--- src/rtl/fwd_scoreboard_pkg.sv ---
// Shared constants for the forwarding scoreboard: select encoding and stage-entry field layout.
// Optional perf counters are enabled by defining FWD_PERF_EN.
package fwd_scoreboard_pkg;

  localparam int FWD_SEL_RF = 0;

  // Stage entry layout, LSB first: valid, writes-back, float RF, load, then rd index
  localparam int ENT_VLD = 0;
  localparam int ENT_WB  = 1;
  localparam int ENT_FP  = 2;
  localparam int ENT_LD  = 3;
  localparam int ENT_RD  = 4;

  function automatic int sel_w(input int num_stages);
    return $clog2(num_stages + 1);
  endfunction

  function automatic int ent_w(input int reg_aw);
    return ENT_RD + reg_aw;
  endfunction

endpackage

--- src/rtl/fwd_scoreboard_match.sv ---
// Per-source comparator: finds the youngest in-flight producer of one ID operand
// and reports either its stage index or that its result is not yet available.
module fwd_scoreboard_match
  import fwd_scoreboard_pkg::*;
#(
  parameter int NUM_STAGES = 3,
  parameter int REG_AW     = 5,
  parameter int LOAD_LAT   = 2,
  parameter int SELW       = sel_w(NUM_STAGES)
) (
  input  logic [NUM_STAGES*(ENT_RD+REG_AW)-1:0] ent,
  input  logic [REG_AW-1:0]                     rs,
  input  logic                                  rs_fp,
  input  logic                                  rs_use,
  output logic [SELW-1:0]                       sel,
  output logic                                  not_ready
);

  localparam int EW = ent_w(REG_AW);

  logic [NUM_STAGES-1:0] hit;
  logic [NUM_STAGES-1:0] rdy;
  logic                  found;

  for (genvar g = 0; g < NUM_STAGES; g++) begin : g_stage
    logic [EW-1:0] e;
    assign e = ent[g*EW +: EW];
    // Integer x0 is hard-wired zero and never a forwarding source; float f0 is a real register
    assign hit[g] = e[ENT_VLD] && e[ENT_WB] && rs_use
                    && (e[ENT_RD +: REG_AW] == rs) && (e[ENT_FP] == rs_fp)
                    && !((e[ENT_RD +: REG_AW] == '0) && !e[ENT_FP]);
    assign rdy[g] = !e[ENT_LD] || ((g + 1) >= LOAD_LAT);
  end

  always_comb begin
    sel       = SELW'(FWD_SEL_RF);
    not_ready = 1'b0;
    found     = 1'b0;
    for (int k = 0; k < NUM_STAGES; k++) begin
      if (!found && hit[k]) begin
        found = 1'b1;
        if (rdy[k]) sel = SELW'(k + 1);
        else        not_ready = 1'b1;
      end
    end
  end

endmodule

--- src/rtl/fwd_scoreboard.sv ---
// Forwarding + load-use hazard unit tracking in-flight writes over NUM_STAGES stages after ID.
// Define FWD_PERF_EN to add the perf_stall_cnt / perf_fwd_cnt counter ports.
module fwd_scoreboard
  import fwd_scoreboard_pkg::*;
#(
  parameter int NUM_SRC    = 3,
  parameter int NUM_STAGES = 3,
  parameter int REG_AW     = 5,
  parameter int LOAD_LAT   = 2
) (
  input  logic                              clk,
  input  logic                              rst,
  input  logic                              id_valid,
  input  logic [NUM_SRC*REG_AW-1:0]         id_rs,
  input  logic [NUM_SRC-1:0]                id_rs_fp,
  input  logic [NUM_SRC-1:0]                id_rs_use,
  input  logic [REG_AW-1:0]                 id_rd,
  input  logic                              id_rd_fp,
  input  logic                              id_wb,
  input  logic                              id_is_load,
  input  logic                              ex_hold,
  input  logic                              flush,
  output logic [NUM_SRC*sel_w(NUM_STAGES)-1:0] fwd_sel,
  output logic                              stall_id
`ifdef FWD_PERF_EN
  ,
  output logic [31:0]                       perf_stall_cnt,
  output logic [31:0]                       perf_fwd_cnt
`endif
);

  localparam int SELW = sel_w(NUM_STAGES);
  localparam int EW   = ent_w(REG_AW);
  localparam int PW   = EW - 1;

  // Valid bits are control and reset; the payload is qualified by valid and never reset
  logic [NUM_STAGES-1:0]    stg_vld;
  logic [NUM_STAGES*PW-1:0] stg_pl;
  logic [NUM_STAGES*EW-1:0] ent_view;
  logic [PW-1:0]            id_pl;
  logic [NUM_SRC-1:0]       not_ready;
  logic                     adv_s1;

  assign id_pl = {id_rd, id_is_load, id_rd_fp, id_wb};

  for (genvar g = 0; g < NUM_STAGES; g++) begin : g_view
    assign ent_view[g*EW +: EW] = {stg_pl[g*PW +: PW], stg_vld[g]};
  end

  for (genvar i = 0; i < NUM_SRC; i++) begin : g_src
    fwd_scoreboard_match #(
      .NUM_STAGES (NUM_STAGES),
      .REG_AW     (REG_AW),
      .LOAD_LAT   (LOAD_LAT),
      .SELW       (SELW)
    ) u_match (
      .ent       (ent_view),
      .rs        (id_rs[i*REG_AW +: REG_AW]),
      .rs_fp     (id_rs_fp[i]),
      .rs_use    (id_rs_use[i]),
      .sel       (fwd_sel[i*SELW +: SELW]),
      .not_ready (not_ready[i])
    );
  end

  // A flush overrides any load-use stall: the stalled instruction is being killed anyway
  assign stall_id = id_valid && !flush && (|not_ready);
  assign adv_s1   = id_valid && !stall_id && !flush;

  // Stage boundary: ID -> stage 1 -> ... -> NUM_STAGES, frozen by ex_hold
  always_ff @(posedge clk) begin
    if (rst) begin
      stg_vld <= '0;
    end else if (!ex_hold) begin
      for (int k = NUM_STAGES - 1; k > 0; k--) stg_vld[k] <= stg_vld[k-1];
      stg_vld[0] <= adv_s1;
    end else if (flush) begin
      stg_vld[0] <= 1'b0;
    end
  end

  always_ff @(posedge clk) begin
    if (!ex_hold) begin
      for (int k = NUM_STAGES - 1; k > 0; k--) stg_pl[k*PW +: PW] <= stg_pl[(k-1)*PW +: PW];
      stg_pl[0 +: PW] <= id_pl;
    end
  end

`ifdef FWD_PERF_EN
  always_ff @(posedge clk) begin
    if (rst) begin
      perf_stall_cnt <= '0;
      perf_fwd_cnt   <= '0;
    end else begin
      if (stall_id)                 perf_stall_cnt <= perf_stall_cnt + 32'd1;
      if (id_valid && (|fwd_sel))   perf_fwd_cnt   <= perf_fwd_cnt + 32'd1;
    end
  end
`else
  // Counters not built in this configuration
`endif

endmodule
--- config.mk ---
export PLATFORM = asap7
export DESIGN_NAME = fwd_scoreboard
export DESIGN_NICKNAME = d
export VERILOG_FILES = /design/src/rtl/fwd_scoreboard_pkg.sv /design/src/rtl/fwd_scoreboard_match.sv /design/src/rtl/fwd_scoreboard.sv
export SDC_FILE = /design/constraint.sdc
export NUM_CORES = 1
export LEC_CHECK = 0
export BUFFER_PORTS_ARGS = -buffer_cell BUFx3_ASAP7_75t_R
export CORE_ASPECT_RATIO = 1.5
export CORE_MARGIN = 1
export CORE_UTILIZATION = 55
export CORNER = BC
export DETAILED_ROUTE_END_ITERATION = 16
export PLACE_DENSITY = 0.8
export REMOVE_ABC_BUFFERS = 1
export SLEW_MARGIN = 20
export SYNTH_ARGS = -nofsm -noshare
export SYNTH_HDL_FRONTEND = slang
export SYNTH_SLANG_ARGS = --single-unit
export TNS_END_PERCENT = 10
--- constraint.sdc ---
# times in ps, capacitances in fF
create_clock -name clk -period 245 [get_ports clk]
set_clock_uncertainty 5 [all_clocks]
set_input_delay 24.5 -clock clk [delete_from_list [all_inputs] [get_ports clk]]
set_output_delay 24.5 -clock clk [all_outputs]
set_load 0.5 [all_outputs]
==> reports/metrics.csv, run 1 <==
metric,value,unit
"Avg Cell Area, Syn",0.132,µm²
cells along the critical path,XNOR2x1 -> OR4x1 -> OR5x2 -> NAND3x1 -> AND4x2 -> BUFx3,
failing checks,negative setup slack,
root buffer cell,BUFx2,
Mapped Cells,211,
Startpoint Class,flip-flop,
post-layout util,70.3,%
DRC viols,0,
wl on M2,186,µm
Fin Hold WS,1.80,ps
pwr/cell area,14500,nW/µm²
worst-margin pin slew,67.5,ps
Reg power frac,40.4,%
Hold Crit Class,in2reg,
core region area,49.9,µm²
cts bufs inserted,3,
Synth top cells by count,"30 x XOR2x2, 25 x DFFHQNx1, 19 x AND2x2, 19 x INVx1, 18 x XNOR2x2",
Combinational Power Share,35.0,%
Critical Path RT,216,ps
CTS tree,done,
fraction of layout cells with a size suffix above 1,59.2,%
final worst path period need,265,ps
gr ovfl total,0,
switching share of power,27.7,%
max incr delay on CP,58,ps
Yosys cell types,24,
Die Wd,7.82,µm
critical path's top delay family,simple AND/OR/NAND/NOR gates,
CP max stage cell,DFFHQNx2,
Yosys top cell area share,26.1,%
pre-CTS setup slack,22.0,ps
Synth area leaders,"DFFHQNx1 26%, XOR2x2 17%, XNOR2x2 10%, AND2x2 6.0%, AOI21x1 4.6%",
max_cap viols,0,
# clock sinks,25,
most frequent cell after synthesis,XOR2x2,
WL M4,32,µm
status,"finished, violations left",
gr usage total,8.69,%
"Slew Viols, Final",0,
Setup Total Neg Slack,-62.3,ps
"Async S/R FF share, synth",0,%
routability congestion estimate,0.507,
nets,302,
Internal Pwr Total,0.367,mW
crit end category,output pin,
crit path buf inv count,1,
f_max,3.77,GHz
switching pwr,0.141,mW
die footprint,83.8,µm²
Clock Latency Late Sink,39,ps
arrival time at the worst endpoint,236,ps
IO buf count,40,
Synth Flop Type,DFFHQNx1,
Synth area leader,DFFHQNx1,
synthesis-to-layout area growth,25.7,%
Starting Density,55.9,%
vias in the first global route,1995,
clock share of power,24.7,%
post-DR vias/cell,6.03,
Yosys reg bits,25,
Antenna Cells,0,
sequential share of the synthesized area,26.1,%
first-pass GRT wire length,910,µm
antenna-violating nets left,0,
Synthesis Warnings,1,
clk buf depth,2,
Max IR drop VDD,8.46,mV
final hold vios,0,
num rows,32,
Post-DP HPWL,453,µm
Setup CP Type,reg2out,
# setup viols final,6,
RSZ-0062 raised after global routing,true,
Die Ht,10.7,µm
drt pass-1 iters,2,
1st-iter DRT viols,25,
area post-placement,32.8,µm²
Final Cell Area,35.1,µm²
Crit Path Max Fanout,5,
P_leak,24.9,nW
Mapped Area,27.9,µm²
routed wl M3,312,µm
Routed WL,558,µm
H-tree depth,1,
fin crit share,108,%
Routed wire per std cell,1.69,µm
worst setup margin,-20.3,ps
largest net degree at the start of global routing,35,
clock slew at reported path FFs,36,ps
Rel. slew slack,78.9,%
DR vias,1997,
I/O pin count,41,
path summary, 6_finish.rpt:
check | startpoint | slack [ps] | to | depth (start not counted)
max reg2reg | stg_pl[1] | 47 | stg_vld[0] | 6
max | stg_pl[6] | -20 | stall_id | 6
min reg2reg | stg_pl[8] | 34 | stg_pl[16] | 1
min | id_is_load | 2 | stg_pl[2] | 3
tightest hold or removal path, delay by kind of cell:
kind / cells / cell delay, ps
buf+inv: 2 / 22
compound gates: 1 / 13
registers in the layout, summed over array words and instances, names as in the netlist:
name and count:
stg_vld 3, stg_pl 22
cell usage in the layout (no fill, tap or decap):
master and instances:
NAND2x1 9, BUFx2 16, XNOR2x2 18, AND3x1 8, AND4x2 2, AOI21x1 11, AO21x1 14, NAND3x1 4
OR5x2 1, DFFHQNx1 16, XOR2x2 30, OR3x1 4, OR4x1 4, AND5x1 2, OR5x1 1, OA211x2 3
BUFx3 50, AND2x2 19, XNOR2x1 6, AO22x1 1, OR2x2 2, INVx1 19, AOI211x1 1, AND4x1 9
OA21x2 7, DFFHQNx2 9, BUFx24 1
repair_timing:
item | 4_1_cts | 5_1_grt
hold endpoints to repair | 8 | 5
gates resized for setup | 9 | 0
setup endpoints to repair | 6 | 7
setup buffers | 5 | 1
hold buffers | 8 | 5
pin swaps | 5 | 8
cell families (layout without fill, tap and decap cells):
| logic type | count (synthesis) | count (layout) | share of synthesized area [%] |
|---|---|---|---|
| AO/OA/AOI/OAI | 37 | 37 | 13.9 |
| buffers and inverters | 30 | 86 | 5.85 |
| flip-flops | 25 | 25 | 26.1 |
| XOR/XNOR | 54 | 54 | 31.3 |
| AND/OR/NAND/NOR | 65 | 65 | 22.8 |
power groups by stage:
| stage | Clock [mW] | Sequential (mW) | Combinational (mW) |
|---|---|---|---|
| 6_report | 0.125 | 0.205 | 0.177 |
| 3_5_place_dp | 0 | 0.209 | 0.168 |
| 2_1_floorplan | 0 | 0.204 | 0.131 |
| 3_3_place_gp | 0 | 0.209 | 0.166 |
| 4_1_cts | 0.125 | 0.205 | 0.175 |
| 5_1_grt | 0.130 | 0.207 | 0.184 |
final cells by class:
type                            count  area [µm²]
Clock buffer                        4       0.656
Fill cell                         279        14.8
Inverter                           19       0.831
Multi-Input combinational cell    156        19.0
Sequential cell                    25        7.42
Tap cell                           64        1.87
Timing Repair Buffer               63        5.32
layer usage:
metal | up-vias | share of wire, % | global-route usage (%)
M1 | 804 | - | -
M2 | 1089 | 33 | 16.1
M3 | 80 | 56 | 20.7
M4 | 24 | 5.7 | 1.58
M5 | 0 | 4.7 | 3.31
M6 | 0 | 0 | 0
M7 | - | 0 | 0
stage by stage:
stage / cells / power (mW)
global route: 331 / 0.520
finish: 331 / 0.507
global placement: 308 / 0.375
CTS: 325 / 0.505
floorplan: 200 / 0.335
detailed placement: 308 / 0.377
No activity file was read; power rests on OpenSTA's default activity.
==> run 2, diff against run 1 <==
RECOVER_POWER = 50   (was unset)
==> reports/metrics.csv, run 2 (synthesis results as in run 1) <==
metric,value,unit
status,"finished, violations left",
failing checks,negative setup slack,
Rel. slew slack,78.9,%
DR vias,1997,
area of the multi-input gates,19.0,µm²
Crit Path Max Fanout,5,
"commonest non-fill, non-tap cells in the layout","50 x BUFx3, 30 x XOR2x2, 19 x AND2x2, 19 x INVx1",
gr ovfl total,0,
max FFs per register,22,
H-tree depth,1,
post-DR vias/cell,6.03,
Startpoint Class,flip-flop,
Critical Path RT,216,ps
clock slew at reported path FFs,36,ps
GR Util M2,16.1,%
max_cap viols,0,
worst-margin pin slew,67.5,ps
antenna-violating nets left,0,
synthesis-to-layout area growth,25.6,%
RSZ-0062 raised after global routing,true,
Setup CP Type,reg2out,
worst setup margin,-20.3,ps
Clock Latency Late Sink,39,ps
# fillers,276,
core region area,49.9,µm²
clk buf depth,2,
IO buf count,40,
drt pass-1 iters,2,
Antenna Cells,0,
pwr/cell area,14500,nW/µm²
Hold Crit Class,in2reg,
Setup Total Neg Slack,-70.4,ps
Max IR drop VDD,8.45,mV
1st-iter DRT viols,25,
R2R Path Start,stg_pl[1],
Die Wd,7.82,µm
area post-placement,32.8,µm²
# setup viols final,6,
vias in the first global route,1995,
# clock sinks,25,
I/O pin count,41,
Starting Density,55.9,%
Biggest register,stg_pl,
Die Ht,10.7,µm
die footprint,83.8,µm²
nets,302,
Post-DP HPWL,453,µm
registers with the most flip-flops,"stg_pl: 22 flops, stg_vld: 3 flops",
RR Endpoint,stg_vld[0],
CTS tree,done,
crit end category,output pin,
Hold EP,stg_pl[2],
root buffer cell,BUFx2,
final hold vios,0,
gr busiest metal,M3,
first-pass GRT wire length,910,µm
num rows,32,
fraction of layout cells with a size suffix above 1,58.4,%
GR Layer Usage M3,20.7,%
arrival time at the worst endpoint,236,ps
"commonest non-fill, non-tap cell in the layout",BUFx3,
WL M4,32,µm
routability congestion estimate,0.507,
fin crit share,108,%
Fin Hold WS,1.80,ps
Routed WL,558,µm
f_max,3.77,GHz
Register-to-Register Path Depth,6,
Routed wire per std cell,1.69,µm
final worst path period need,265,ps
DRC viols,0,
min-delay src,id_is_load,
routed wl M3,312,µm
P_leak,24.8,nW
M4 usage,1.58,%
Final Cell Area,35.1,µm²
FF-to-FF setup slack,47,ps
gr usage total,8.69,%
"Slew Viols, Final",0,
Seq. cell area,7.39,µm²
cts bufs inserted,3,
wl on M2,186,µm
WHS Path Cells,3,
largest net degree at the start of global routing,35,
run 2: changes by cell type in the layout (fill, tap and decap cells not counted):
| cell | delta |
|---|---|
| DFFHQNx2 | -2 |
| DFFHQNx1 | +2 |
run 2: power by group:
group	switching [mW]	total [mW]	internal (mW)
combinational	0.0563	0.178	0.121
clock	0.0537	0.125	0.0715
sequential	0.0305	0.204	0.174
run 2: worst max-delay path, cell delays in order, from the launching register on:
cell,delay (ps)
DFFHQNx2,58
XNOR2x1,19
OR4x1,26
OR5x2,38
NAND3x1,17
AND4x2,26
BUFx3,12
run 2: timing repair:
item	4_1_cts	5_1_grt
resized for setup	9	0
hold buffers	8	5
setup buffers	5	1
setup endpoints to repair	6	7
pin swaps	5	8
endpoints found under the hold margin	8	5
run 2: how the worst max path moves through the flow:
stage | cells after the start | slack (ps) | end | from
2_1_floorplan | 5 | 39 | stall_id | stg_pl[6]
3_3_place_gp | 6 | 23 | stall_id | stg_pl[6]
3_5_place_dp | 6 | 22 | stall_id | stg_pl[6]
4_1_cts | 6 | -21 | stall_id | stg_pl[6]
5_1_grt | 6 | -26 | stall_id | stg_pl[6]
6_report | 6 | -20 | stall_id | stg_pl[6]
run 2: per-stage QoR:
stage | setup WS, ps | utilization [%] | instances | total power [mW]
floorplan | 39.3 | - | 200 | 0.335
global placement | 23.3 | 65.7 | 308 | 0.375
detailed placement | 22.0 | 65.7 | 308 | 0.377
CTS | -20.6 | 69.4 | 325 | 0.505
global route | -25.6 | 70.2 | 331 | 0.520
finish | -20.3 | 70.2 | 331 | 0.507
run 2: layout make-up:
class	count	area share, %
repair buffers	63	15.2
multi-input cells	156	54.2
flip-flops and latches	25	21.1
well taps	64	5.32
inverters	19	2.37
clock buffers	4	1.87
run 2: metal layers:
| layer | up-vias | share of wire [%] |
|---|---|---|
| M1 | 804 | - |
| M2 | 1089 | 33 |
| M3 | 80 | 56 |
| M4 | 24 | 5.7 |
| M5 | 0 | 4.7 |
| M6 | 0 | 0 |
| M7 | - | 0 |
